===== config.mk =====
export PLATFORM = ihp-sg13g2
export DESIGN_NAME = jtag_tap_param
export DESIGN_NICKNAME = d
export VERILOG_FILES = /design/src/rtl/jtag_tap_param.sv
export SDC_FILE = /design/constraint.sdc
export NUM_CORES = 1
export LEC_CHECK = 0
export ABC_AREA = 1
export ABC_CLOCK_PERIOD_IN_PS = 1380
export CAP_MARGIN = 15
export CORE_ASPECT_RATIO = 1.2
export CORE_MARGIN = 20
export CORE_UTILIZATION = 30
export CTS_BUF_LIST = sg13g2_buf_8
export DETAILED_ROUTE_END_ITERATION = 16
export DONT_BUFFER_PORTS = 1
export PLACE_DENSITY = 0.47
export SYNTH_ARGS = -nofsm -noshare
export SYNTH_HDL_FRONTEND = slang
export SYNTH_SLANG_ARGS = --single-unit

===== constraint.sdc =====
create_clock -name clk -period 1.38 [get_ports clk]
set_input_delay 0 -clock clk [delete_from_list [all_inputs] [get_ports clk]]
set_output_delay 0 -clock clk [all_outputs]
set_load 0.02 [all_outputs]

===== src/rtl/jtag_tap_param.sv =====
// JTAG TAP controller oversampled on one system clock.
// tck/tms/tdi are synchronized as data; every flop moves on posedge clk.
module jtag_tap_param #(
    parameter int          IR_W        = 4,
    parameter int          BSR_W       = 8,
    parameter logic [31:0] IDCODE      = 32'h1000_0001,
    parameter int          SYNC_STAGES = 2
) (
    input  logic             clk,
    input  logic             rst,
    input  logic             tck,
    input  logic             tms,
    input  logic             tdi,
    output logic             tdo,
    output logic             tdo_oe,
    input  logic [BSR_W-1:0] bsr_capture,
    output logic [BSR_W-1:0] bsr_update,
    output logic             bsr_update_stb,
    output logic             extest_o,
    output logic             intest_o,
    output logic [3:0]       state_o,
    output logic [IR_W-1:0]  ir_o
);

    if (IR_W < 2) begin : g_chk_ir
        $error("IR_W must be >= 2");
    end
    if (BSR_W < 1) begin : g_chk_bsr
        $error("BSR_W must be >= 1");
    end
    if (IDCODE[0] != 1'b1) begin : g_chk_idcode
        $error("IDCODE bit 0 must be 1");
    end
    if (SYNC_STAGES < 2) begin : g_chk_sync
        $error("SYNC_STAGES must be >= 2");
    end

    typedef enum logic [3:0] {
        TLR    = 4'd0,  RTI    = 4'd1,  SEL_DR = 4'd2,  CAP_DR = 4'd3,
        SH_DR  = 4'd4,  EX1_DR = 4'd5,  PAU_DR = 4'd6,  EX2_DR = 4'd7,
        UPD_DR = 4'd8,  SEL_IR = 4'd9,  CAP_IR = 4'd10, SH_IR  = 4'd11,
        EX1_IR = 4'd12, PAU_IR = 4'd13, EX2_IR = 4'd14, UPD_IR = 4'd15
    } tap_state_e;

    localparam logic [IR_W-1:0] IR_EXTEST  = '0;
    localparam logic [IR_W-1:0] IR_IDCODE  = IR_W'(1);
    localparam logic [IR_W-1:0] IR_SAMPLE  = IR_W'(2);
    localparam logic [IR_W-1:0] IR_INTEST  = IR_W'(3);
    localparam logic [IR_W-1:0] IR_CAPTURE = IR_W'(1);

    logic [SYNC_STAGES-1:0] tck_sync_q, tck_sync_d;
    logic [SYNC_STAGES-1:0] tms_sync_q, tms_sync_d;
    logic [SYNC_STAGES-1:0] tdi_sync_q, tdi_sync_d;
    logic                   tck_prev_q, tck_prev_d;

    tap_state_e       state_q, state_d;
    logic [IR_W-1:0]  ir_q, ir_d;
    logic [IR_W-1:0]  ir_sh_q, ir_sh_d;
    logic [BSR_W-1:0] bsr_sh_q, bsr_sh_d;
    logic [BSR_W-1:0] bsr_upd_q, bsr_upd_d;
    logic [31:0]      idcode_sh_q, idcode_sh_d;
    logic             bypass_q, bypass_d;
    logic             stb_q, stb_d;
    logic             tdo_q, tdo_d;
    logic             oe_q, oe_d;

    logic tck_s, tms_s, tdi_s;
    logic tck_rise, tck_fall;
    logic bsr_sel, idc_sel, dr_lsb;

    assign tck_s = tck_sync_q[SYNC_STAGES-1];
    assign tms_s = tms_sync_q[SYNC_STAGES-1];
    assign tdi_s = tdi_sync_q[SYNC_STAGES-1];

    // Edges are masked during rst; the history flops still track tck.
    assign tck_rise = tck_s & ~tck_prev_q & ~rst;
    assign tck_fall = ~tck_s & tck_prev_q & ~rst;

    assign bsr_sel = (ir_q == IR_EXTEST) || (ir_q == IR_SAMPLE) ||
                     (ir_q == IR_INTEST);
    assign idc_sel = (ir_q == IR_IDCODE);
    assign dr_lsb  = bsr_sel ? bsr_sh_q[0] :
                     idc_sel ? idcode_sh_q[0] : bypass_q;

    always_comb begin
        tck_sync_d = {tck_sync_q[SYNC_STAGES-2:0], tck};
        tms_sync_d = {tms_sync_q[SYNC_STAGES-2:0], tms};
        tdi_sync_d = {tdi_sync_q[SYNC_STAGES-2:0], tdi};
        tck_prev_d = tck_s;
    end

    always_ff @(posedge clk) begin
        tck_sync_q <= tck_sync_d;
        tms_sync_q <= tms_sync_d;
        tdi_sync_q <= tdi_sync_d;
        tck_prev_q <= tck_prev_d;
    end

    always_comb begin
        state_d     = state_q;
        ir_d        = ir_q;
        ir_sh_d     = ir_sh_q;
        bsr_sh_d    = bsr_sh_q;
        bsr_upd_d   = bsr_upd_q;
        idcode_sh_d = idcode_sh_q;
        bypass_d    = bypass_q;
        stb_d       = 1'b0;
        tdo_d       = tdo_q;
        oe_d        = oe_q;

        if (tck_rise) begin
            unique case (state_q)
                TLR:    state_d = tms_s ? TLR    : RTI;
                RTI:    state_d = tms_s ? SEL_DR : RTI;
                SEL_DR: state_d = tms_s ? SEL_IR : CAP_DR;
                CAP_DR: state_d = tms_s ? EX1_DR : SH_DR;
                SH_DR:  state_d = tms_s ? EX1_DR : SH_DR;
                EX1_DR: state_d = tms_s ? UPD_DR : PAU_DR;
                PAU_DR: state_d = tms_s ? EX2_DR : PAU_DR;
                EX2_DR: state_d = tms_s ? UPD_DR : SH_DR;
                UPD_DR: state_d = tms_s ? SEL_DR : RTI;
                SEL_IR: state_d = tms_s ? TLR    : CAP_IR;
                CAP_IR: state_d = tms_s ? EX1_IR : SH_IR;
                SH_IR:  state_d = tms_s ? EX1_IR : SH_IR;
                EX1_IR: state_d = tms_s ? UPD_IR : PAU_IR;
                PAU_IR: state_d = tms_s ? EX2_IR : PAU_IR;
                EX2_IR: state_d = tms_s ? UPD_IR : SH_IR;
                UPD_IR: state_d = tms_s ? SEL_DR : RTI;
            endcase

            if (state_q == CAP_IR) begin
                ir_sh_d = IR_CAPTURE;
            end
            if (state_q == SH_IR) begin
                ir_sh_d = ir_sh_q >> 1;
                ir_sh_d[IR_W-1] = tdi_s;
            end
            if (state_q == CAP_DR) begin
                if (bsr_sel)      bsr_sh_d    = bsr_capture;
                else if (idc_sel) idcode_sh_d = IDCODE;
                else              bypass_d    = 1'b0;
            end
            if (state_q == SH_DR) begin
                if (bsr_sel) begin
                    bsr_sh_d = bsr_sh_q >> 1;
                    bsr_sh_d[BSR_W-1] = tdi_s;
                end else if (idc_sel) begin
                    idcode_sh_d = idcode_sh_q >> 1;
                    idcode_sh_d[31] = tdi_s;
                end else begin
                    bypass_d = tdi_s;
                end
            end
        end

        if (tck_fall) begin
            if (state_q == UPD_IR) begin
                ir_d = ir_sh_q;
            end
            if (state_q == UPD_DR && bsr_sel) begin
                bsr_upd_d = bsr_sh_q;
                stb_d     = 1'b1;
            end
            if (state_q == SH_IR || state_q == SH_DR) begin
                tdo_d = (state_q == SH_IR) ? ir_sh_q[0] : dr_lsb;
                oe_d  = 1'b1;
            end else begin
                oe_d  = 1'b0;
            end
        end

        if (state_q == TLR) begin
            ir_d = IR_IDCODE;
        end
    end

    always_ff @(posedge clk) begin
        if (rst) begin
            state_q     <= TLR;
            ir_q        <= IR_IDCODE;
            ir_sh_q     <= '0;
            bsr_sh_q    <= '0;
            bsr_upd_q   <= '0;
            idcode_sh_q <= IDCODE;
            bypass_q    <= 1'b0;
            stb_q       <= 1'b0;
            tdo_q       <= 1'b0;
            oe_q        <= 1'b0;
        end else begin
            state_q     <= state_d;
            ir_q        <= ir_d;
            ir_sh_q     <= ir_sh_d;
            bsr_sh_q    <= bsr_sh_d;
            bsr_upd_q   <= bsr_upd_d;
            idcode_sh_q <= idcode_sh_d;
            bypass_q    <= bypass_d;
            stb_q       <= stb_d;
            tdo_q       <= tdo_d;
            oe_q        <= oe_d;
        end
    end

    assign tdo            = tdo_q;
    assign tdo_oe         = oe_q;
    assign bsr_update     = bsr_upd_q;
    assign bsr_update_stb = stb_q;
    assign state_o        = state_q;
    assign ir_o           = ir_q;
    assign extest_o       = (state_q != TLR) && (ir_q == IR_EXTEST);
    assign intest_o       = (state_q != TLR) && (ir_q == IR_INTEST);

endmodule


==> impl_metrics.json, run 1 <==
{
  "critPathMaxFanout": 8,
  "tap_cells": 0,
  "path_cells": "dlygate4sd3_1 > inv_4 > nand3_1 > inv_4 > nand3_1 > buf_2 > inv_8 > buf_2 > o21ai_1 > a21oi_1",
  "final.min_clock_period_ns": 1.220,
  "syn_to_final_growth_pct": 21.20,
  "h-tree-depth": 4,
  "viasPerCell": 5.228,
  "die_w_um": 169.7,
  "status": "complete, but fails checks",
  "tightest_slew_ns": 0.2865,
  "synth_ff_type": "dfrbpq_1",
  "clk_pin_slew_ns": 0.03,
  "diodes": 0,
  "cts_tree": "done",
  "ant_nets": 0,
  "filler_cell_count": 1277,
  "synth_compound_area_frac": 0.1826,
  "seq_area_frac_synth": 0.5740,
  "synthXorXnorAreaFrac": 0,
  "synth_top_area_frac": 0.5740,
  "slowest_stage": "dlygate4sd3_1",
  "fmax_ghz": 0.8199,
  "synth_seq_cells": 71,
  "max_stage_delay_ns": 0.48,
  "post_drt_wl_per_cell_um": 21.43,
  "fin_skew_ns": 0.003987,
  "ir_drop_mv": 10.51,
  "rr_startpoint": "tck_sync_q[1]$_DFF_P_",
  "drv_slew": 0,
  "synth_simple_gate_area_share": 0.1551,
  "port-buffer-count": 0,
  "p_per_area_mw_per_mm2": 601.2,
  "hold_class": "input pin to flop",
  "drtIter0Drc": 101,
  "multi_input_area_mm2": 0.002050,
  "hold_viol_final": 0,
  "r2r_cells": 6,
  "r2r_setup_slack_ns": 0.18,
  "r2r_end": "ir_o[2]$_SDFFE_PP0P_",
  "post_dp_cell_area_mm2": 0.006711,
  "grt_max_degree": 17,
  "synth.distinct_cells": 25,
  "drt_wl_total_um": 11100,
  "final_layout_size_suffix_gt1_frac": 0.07143,
  "finalSetupViolCount": 0,
  "dp_hpwl_um": 8647,
  "grt_overflow": 0,
  "yosys-top-cells-count": "71 x dfrbpq_1, 61 x a21oi_1, 53 x inv_1",
  "slew_headroom": 0.8858,
  "clkSinkCount": 71,
  "critPathKind": "input pin to flop",
  "cp-endpoint": "idcode_sh_q[9]$_SDFFE_PP0P_",
  "cts_setup_buffers": 0,
  "finalNetCount": 524,
  "gp_congestion": 0.4650,
  "clockRootBuffer": "buf_8",
  "synthCells": 384,
  "p_leak_nw": 784.1,
  "pin_count": 34,
  "fin_setup_tns_ns": 0,
  "crit_start": "rst",
  "die_y_um": 195.7,
  "clk_latency_ns": 0.23,
  "hold_ws_ns": 0.02007,
  "yosys_warnings": 1,
  "grt.total_usage": 0.04770,
  "synthesis.area_mm2": 0.006060,
  "start_kind": "input pin",
  "finalCritPeriodShare": 0.8838,
  "placementRows": 40,
  "synthTopCellsByArea": "dfrbpq_1 57%, a21oi_1 9.1%, o21ai_1 7.6%",
  "grt_pass1_wl_um": 17540,
  "synth_largest_area_cell": "dfrbpq_1",
  "end_kind": "flop",
  "crit_required_ns": 1.48,
  "seqCellArea_mm2": 0.003478,
  "synth_most_common_cell": "dfrbpq_1",
  "fin_area_mm2": 0.007345,
  "cts_buffers": 17,
  "synth_comb_area_leader": "compound AO/OA/AOI/OAI gates",
  "drv_cap": 0,
  "start_util": 0.3104,
  "drtPass1Iterations": 4,
  "clk_path_buf_depth": 2,
  "grt_pass1_vias": 2793,
  "drc": 0,
  "die_area_mm2": 0.03322,
  "synthMuxAreaShare": 0,
  "num_vias": 2708,
  "arrival_ns": 1.32,
  "drv_fanout": 1,
  "rsz0062_at_grt": "false",
  "antenna_found_initial": 0,
  "core-area_mm2": 0.01952,
  "syn_area_per_cell_um2": 15.78,
  "failed_checks": "fanout limit"
}
==> power by group <==
part,internal [W],switching [W],total (W)
registers,0.00278,0.00000800,0.00279
logic,0.0000417,0.0000917,0.000133
clock network,0.000914,0.000574,0.00149
==> critical path, delay by kind of cell <==
family	cells	cell delay (ns)
AOI/OAI and AO/OA	2	0.15
buffers and inverters	6	0.93
and+or+nand+nor	2	0.25
==> repair_timing <==
| item | 4_1_cts | 5_1_grt |
|---|---|---|
| resized for setup | 0 | 1 |
| endpoints found under the hold margin | 21 | 0 |
| hold buffers | 11 | 0 |
| setup endpoints to repair | 0 | 17 |
==> state kept, by name, summed over array words and instances, names as in the netlist <==
| register | cells |
|---|---|
| tck_prev_q | 1 |
| bypass_q | 1 |
| idcode_sh_q | 32 |
| ir_o | 4 |
| tms_sync_q | 2 |
| bsr_update | 8 |
| tdi_sync_q | 2 |
| tck_sync_q | 2 |
| tdo_oe | 1 |
| tdo | 1 |
| bsr_update_stb | 1 |
| bsr_sh_q | 8 |
| state_o | 4 |
| ir_sh_q | 4 |
==> layer usage <==
metal   up-vias  global-route usage  share of wire  routed length (um)
Metal1     1510                   -              -                   -
Metal2     1181              0.1241           0.58                6423
Metal3       17             0.07241           0.42                4624
Metal4        0                   0         0.0050                  55
Metal5        -                   0              0                   0
==> metrics by stage <==
| step | total power, W | setup WS [ns] | utilization | cells |
|---|---|---|---|---|
| floorplan | 0.002901 | 0.1867 | - | 454 |
| global placement | 0.002929 | 0.1413 | 0.3438 | 481 |
| detailed placement | 0.002928 | 0.1392 | 0.3438 | 481 |
| CTS | 0.004463 | 0.1198 | 0.3760 | 518 |
| global route | 0.004560 | 0.02919 | 0.3762 | 518 |
| finish | 0.004415 | 0.1604 | 0.3762 | 518 |
==> cells in the final DEF, fill, tap and decap left out, types with 3 or more instances in the layout <==
| cell | synthesis | final |
|---|---|---|
| buf_2 | 4 | 9 |
| buf_8 | 2 | 17 |
| dlygate4sd3_1 | 0 | 11 |
| nor2_2 | 3 | 4 |
| inv_1 | 53 | 62 |
| nor2_1 | 27 | 26 |
| nor3_1 | 10 | 10 |
| dfrbpq_1 | 71 | 71 |
| buf_1 | 5 | 33 |
| tiehi | 1 | 71 |
| a22oi_1 | 7 | 7 |
| nor2b_1 | 4 | 4 |
| inv_2 | 3 | 3 |
| nand3_1 | 17 | 17 |
| o21ai_1 | 51 | 51 |
| a21oi_1 | 61 | 61 |
| nand2_1 | 52 | 52 |
==> logic make-up after synthesis <==
family,Yosys count
compound gates,120
simple gates,118
buf+inv,74
flops,71
other cells,1
==> worst min path at each step <==
stage | startpoint | endpoint | slack, ns | cells after the start
floorplan | tck | tck_sync_q[0]$_DFF_P_ | 0.03 | 0
CTS | bsr_capture[3] | bsr_sh_q[3]$_SDFFE_PP0P_ | 0.006 | 4
finish | rst | idcode_sh_q[2]$_SDFFE_PP0P_ | 0.02 | 4
global placement | tms | tms_sync_q[0]$_DFF_P_ | 0.03 | 0
global route | bsr_capture[3] | bsr_sh_q[3]$_SDFFE_PP0P_ | 0.02 | 4
detailed placement | tms | tms_sync_q[0]$_DFF_P_ | 0.03 | 0
==> final cells by class <==
type                       count  area share
clock buffer                  17     0.05459
tie                           71     0.07016
sequential                    71      0.4736
multi-input combinational    238      0.2792
inverter                      59     0.04768
clock inverter                 9    0.006670
timing repair buffer          53     0.06818
No activity file was read; power rests on OpenSTA's default activity.
==> inputs of run 2 (changes only) <==
--- a/config.mk
+++ b/config.mk
@@ -6,7 +6,7 @@
 export NUM_CORES = 1
 export LEC_CHECK = 0
 export ABC_AREA = 1
-export ABC_CLOCK_PERIOD_IN_PS = 1380
+export ABC_CLOCK_PERIOD_IN_PS = 1200
 export CAP_MARGIN = 15
 export CORE_ASPECT_RATIO = 1.2
 export CORE_MARGIN = 20
==> constraint.sdc (replaced) <==
create_clock -name clk -period 1.2 [get_ports clk]
set_input_delay 0 -clock clk [delete_from_list [all_inputs] [get_ports clk]]
set_output_delay 0 -clock clk [all_outputs]
set_load 0.02 [all_outputs]
==> run 2 against run 1 <==
Effect of this change: the flow still finishes with violations (fanout limit); final area rose by 3.5%; worst hold slack improved by 0.053 ns; core utilization rose by 1.3 points; die area did not move; count of clock-buffer cells in the layout did not move; routed wire length rose by 5.0%; via count rose by 4.7%; sequential power rose by 15%; largest cell class unchanged; largest power group unchanged.
==> impl_metrics.json, run 2 (same netlist as run 1, synthesis figures left out) <==
{
  "status": "complete, but fails checks",
  "failed_checks": "fanout limit",
  "tightest_slew_ns": 0.2210,
  "p_per_area_mw_per_mm2": 672.4,
  "p_leak_nw": 773.0,
  "post_dp_cell_area_mm2": 0.006858,
  "worst_slack_ns": 0.09581,
  "end_kind": "flop",
  "drtPass1Iterations": 4,
  "rr_startpoint": "state_o[3]$_SDFFE_PP0P_",
  "cts_tree": "done",
  "critPathMaxFanout": 6,
  "layout_common_cells": "71 x tiehi, 70 x dfrbpq_1, 61 x inv_1",
  "grt.total_usage": 0.05086,
  "filler_cell_count": 1261,
  "postLayoutCoreUtil": 0.3894,
  "final.min_clock_period_ns": 1.104,
  "multi_input_area_mm2": 0.002067,
  "fin_area_mm2": 0.007602,
  "grt_max_degree": 17,
  "fin_skew_ns": 0.005715,
  "start_kind": "flop",
  "path_delay_family": "buffers and inverters",
  "port-buffer-count": 0,
  "arrival_ns": 1.21,
  "drc": 0,
  "tap_cells": 0,
  "die_y_um": 195.7,
  "dp_hpwl_um": 8839,
  "max_stage_delay_ns": 0.25,
  "antenna_found_initial": 0,
  "ir_drop_mv": 8.293,
  "diodes": 0,
  "drtIter0Drc": 125,
  "ant_nets": 0,
  "start_util": 0.3104,
  "grt_pass1_wl_um": 18750,
  "finalCritPeriodShare": 0.9202,
  "slowest_stage": "dfrbpq_1",
  "totalPowerFinal_w": 0.005112,
  "path_cells": "buf_2 > nand2_1 > buf_1 > nor2_1 > inv_1 > o21ai_1 > nand3b_1 > nand2_1 > nand2_1",
  "min-delay-start": "rst",
  "die_w_um": 169.7,
  "placed_cells": 495,
  "drt_wl_total_um": 11660,
  "regMostFlops": "idcode_sh_q",
  "syn_to_final_growth_pct": 25.45,
  "hold_viol_final": 0,
  "h-tree-depth": 4,
  "clk_latency_ns": 0.23,
  "critPathKind": "flop to flop",
  "cts_buffers": 17,
  "clk_pin_slew_ns": 0.03,
  "crit_required_ns": 1.31,
  "die_area_mm2": 0.03322,
  "core-area_mm2": 0.01952,
  "clkSinkCount": 71,
  "clk_path_buf_depth": 2,
  "gp_congestion": 0.4669,
  "post_drt_wl_per_cell_um": 21.58,
  "pin_count": 34,
  "grt_pass1_vias": 2938,
  "seqCellArea_mm2": 0.003480,
  "fin_cells": 540,
  "placementRows": 40,
  "rsz0062_at_grt": "true",
  "final_common_cell": "tiehi",
  "slew_headroom": 0.9119,
  "final_layout_size_suffix_gt1_frac": 0.08889,
  "viasPerCell": 5.248,
  "critPathBufInv": 3,
  "fmax_ghz": 0.9056,
  "pre_cts_ws_ns": 0.009311,
  "hold_class": "input pin to flop",
  "num_vias": 2834,
  "cp_common_cell": "nand2_1",
  "clockRootBuffer": "buf_8",
  "finalSetupViolCount": 0,
  "drv_fanout": 1,
  "drv_cap": 0,
  "grt_overflow": 0,
  "largest_register_ff_count": 32,
  "finalNetCount": 546,
  "drv_slew": 0,
  "crit_start": "state_o[3]$_SDFFE_PP0P_"
}
## run 2: worst min-delay path, delay by kind of cell
family | cells | cell delay, ns
AND/OR/NAND/NOR | 2 | 0.13
AO/OA/AOI/OAI | 1 | 0.06
buffers and inverters | 2 | 0.07
## run 2: where the power goes
group          switching, W  internal (W)  total (W)
logic              0.000109     0.0000570   0.000166
registers         0.0000100       0.00320    0.00321
clock network      0.000680       0.00105    0.00173
## run 2: through the flow
step / TNS (ns) / hold slack [ns]
after floorplan: 0 / 0.03223
after global placement: 0 / 0.03258
after detailed placement: 0 / 0.03250
after CTS: 0 / 0.06752
after global routing: -0.1367 / 0.09700
final: 0 / 0.07340
## run 2: layer usage
| layer | wire length [um] | share of wire | vias to the layer above | track usage |
|---|---|---|---|---|
| Metal3 | 4814 | 0.41 | 42 | 0.07683 |
| Metal4 | 142 | 0.012 | 0 | 0 |
| Metal2 | 6699 | 0.57 | 1235 | 0.1328 |
| Metal1 | - | - | 1557 | - |
| Metal5 | 0 | 0 | - | 0 |
## run 2: worst paths after layout
kind         cells after the start                      end  slack [ns]
max                              9  state_o[2]$_SDFFE_PP0P_         0.1
min                              5    bypass_q$_SDFFE_PP0P_        0.07
max reg2reg                      9  state_o[2]$_SDFFE_PP0P_         0.1
min reg2reg                      0    tms_sync_q[1]$_DFF_P_        0.19
## run 2: layout make-up
| class | count | area share |
|---|---|---|
| Timing Repair Buffer | 75 | 0.09714 |
| Clock inverter | 9 | 0.006444 |
| Clock buffer | 17 | 0.05274 |
| Multi-Input combinational cell | 238 | 0.2718 |
| Sequential cell | 71 | 0.4578 |
| Inverter | 59 | 0.04630 |
| Tie cell | 71 | 0.06778 |
## run 2: what timing repair did
item | in CTS | in global routing
endpoints found under the hold margin | 25 | 0
endpoints found under the setup margin | 1 | 56
hold buffers | 13 | 0
pin swaps | 1 | 8
gates cloned | 0 | 0
gates resized for setup | 0 | 13
setup buffers | 0 | 6
==> inputs of run 3 (changes only) <==
--- a/config.mk
+++ b/config.mk
@@ -6,7 +6,7 @@
 export NUM_CORES = 1
 export LEC_CHECK = 0
 export ABC_AREA = 1
-export ABC_CLOCK_PERIOD_IN_PS = 1200
+export ABC_CLOCK_PERIOD_IN_PS = 1400
 export CAP_MARGIN = 15
 export CORE_ASPECT_RATIO = 1.2
 export CORE_MARGIN = 20
==> constraint.sdc (replaced) <==
create_clock -name clk -period 1.4 [get_ports clk]
set_input_delay 0 -clock clk [delete_from_list [all_inputs] [get_ports clk]]
set_output_delay 0 -clock clk [all_outputs]
set_load 0.02 [all_outputs]
==> run 3 against run 2 <==
Effect of this change: the run still ends with fanout limit unresolved; worst hold slack lost 0.059 ns; critical path type is now input pin to flop; via count fell by 2.5%; final area decreased by 2.6%; global-route usage down 0.25 points; first-iteration DRC count increased by 12%; core utilization shrank 1.0 points.
==> impl_metrics.json, run 3 (same netlist as run 1, synthesis figures left out) <==
{
  "post_drt_wl_per_cell_um": 21.14,
  "comb_power_share": 0.031,
  "pin_count": 34,
  "clk_path_buf_depth": 2,
  "fin_skew_ns": 0.002974,
  "die_y_um": 195.7,
  "path_cells": "dlygate4sd3_1 > inv_4 > nand3_1 > nor2_1 > a21oi_1 > buf_1 > buf_1 > o21ai_1 > a21oi_1",
  "critPathBufInv": 4,
  "clkSinkCount": 71,
  "fin_setup_tns_ns": 0,
  "dp_hpwl_um": 8500,
  "finalCritPeriodShare": 0.9321,
  "clk_latency_ns": 0.23,
  "switching_power_w": 0.0006755,
  "drv_slew": 0,
  "viasPerCell": 5.265,
  "start_kind": "input pin",
  "p_int_w": 0.003688,
  "grt_overflow": 0,
  "clk_pin_slew_ns": 0.03,
  "fmax_ghz": 0.7663,
  "ir_drop_mv": 9.703,
  "die_area_mm2": 0.03322,
  "worst_slack_ns": 0.09510,
  "tightest_slew_ns": 0.2273,
  "hold_class": "input pin to flop",
  "antenna_found_initial": 0,
  "tap_cells": 0,
  "pre_cts_ws_ns": 0.07250,
  "syn_to_final_growth_pct": 22.22,
  "rsz0062_at_grt": "false",
  "core-area_mm2": 0.01952,
  "p_per_area_mw_per_mm2": 589.2,
  "seq_power_share": 0.631,
  "slew_headroom": 0.9093,
  "status": "complete, but fails checks",
  "finalSetupViolCount": 0,
  "clockPowerShare": 0.339,
  "swShare": 0.1548,
  "crit_required_ns": 1.51,
  "drt_wl_total_um": 11100,
  "fin_cells": 525,
  "die_w_um": 169.7,
  "num_vias": 2764,
  "p_leak_nw": 779.1,
  "drtPass1Iterations": 4,
  "drc": 0,
  "placed_cells": 484,
  "failed_checks": "fanout limit",
  "post_dp_cell_area_mm2": 0.006730,
  "finalNetCount": 531,
  "ant_nets": 0,
  "grt_pass1_wl_um": 17780,
  "h-tree-depth": 4,
  "placementRows": 40,
  "path_delay_family": "buffers and inverters",
  "gp_congestion": 0.4676,
  "grt_pass1_vias": 2835,
  "largest_register_ff_count": 32,
  "start_util": 0.3104,
  "cts_tree": "done",
  "diodes": 0,
  "port-buffer-count": 0,
  "drtIter0Drc": 140,
  "slowest_stage": "dlygate4sd3_1",
  "critPathKind": "input pin to flop",
  "drv_cap": 0,
  "layout_common_cells": "71 x dfrbpq_1, 71 x tiehi, 61 x inv_1, 61 x a21oi_1",
  "critPathMaxFanout": 8,
  "fin_area_mm2": 0.007406,
  "cts_buffers": 17,
  "clockRootBuffer": "buf_8",
  "final.min_clock_period_ns": 1.305,
  "final_layout_size_suffix_gt1_frac": 0.07429,
  "grt.total_usage": 0.04833,
  "regMostFlops": "idcode_sh_q",
  "grt_max_degree": 17,
  "arrival_ns": 1.41,
  "drv_fanout": 1,
  "hold_viol_final": 0,
  "max_stage_delay_ns": 0.50,
  "end_kind": "flop"
}
-- run 3: repair_timing --
action	4_1_cts	5_1_grt
hold buffers	11	0
endpoints found under the hold margin	19	0
resized for setup	0	3
setup buffers	0	4
setup endpoints to repair	0	33
-- run 3: worst paths after layout --
kind                                start                      endpoint  slack (ns)  depth (start not counted)
setup / recovery                      rst  idcode_sh_q[31]$_SDFFE_PP0P_         0.1                          9
hold / removal             bsr_capture[5]      bsr_sh_q[5]$_SDFFE_PP0P_        0.01                          4
setup reg to reg  state_o[2]$_SDFFE_PP0P_   idcode_sh_q[9]$_SDFFE_PP0P_        0.17                         10
hold reg to reg     tck_sync_q[0]$_DFF_P_         tck_sync_q[1]$_DFF_P_        0.19                          0
-- run 3: metal layers --
layer   GRT usage  vias up  wire length [um]
Metal1          -     1525                 -
Metal2     0.1260     1195              6278
Metal3    0.07262       44              4600
Metal4  0.0006790        0               221
Metal5          0        -                 0
-- run 3: final cells by class --
type	instances	area, um2
repair buffers	60	557.0
inverters	59	352.0
multi-input cells	238	2054
flip-flops and latches	71	3478
clock inverters	9	48.99
clock buffers	17	401.0
tie cells	71	515.3
fillers	1287	12120
-- run 3: worst min-delay path: cells and delay by family --
kind                   cells  cell delay [ns]
buffers and inverters      1             0.03
and+or+nand+nor            3             0.18
-- run 3: power groups by stage --
stage	clock network, W	logic (W)	registers (W)
final	0.00148	0.000133	0.00275
after global routing	0.00162	0.000152	0.00275
after CTS	0.00153	0.000132	0.00275
after detailed placement	0	0.000109	0.00278
after global placement	0	0.000110	0.00278
after floorplan	0	0.0000807	0.00278
-- run 3: metrics by stage --
step | hold slack, ns | total power (W) | utilization
6_report | 0.01421 | 0.004364 | 0.3794
3_3_place_gp | 0.03253 | 0.002887 | 0.3447
3_5_place_dp | 0.03245 | 0.002887 | 0.3447
2_1_floorplan | 0.03223 | 0.002860 | -
5_1_grt | 0.01088 | 0.004521 | 0.3794
4_1_cts | 0.005852 | 0.004411 | 0.3770
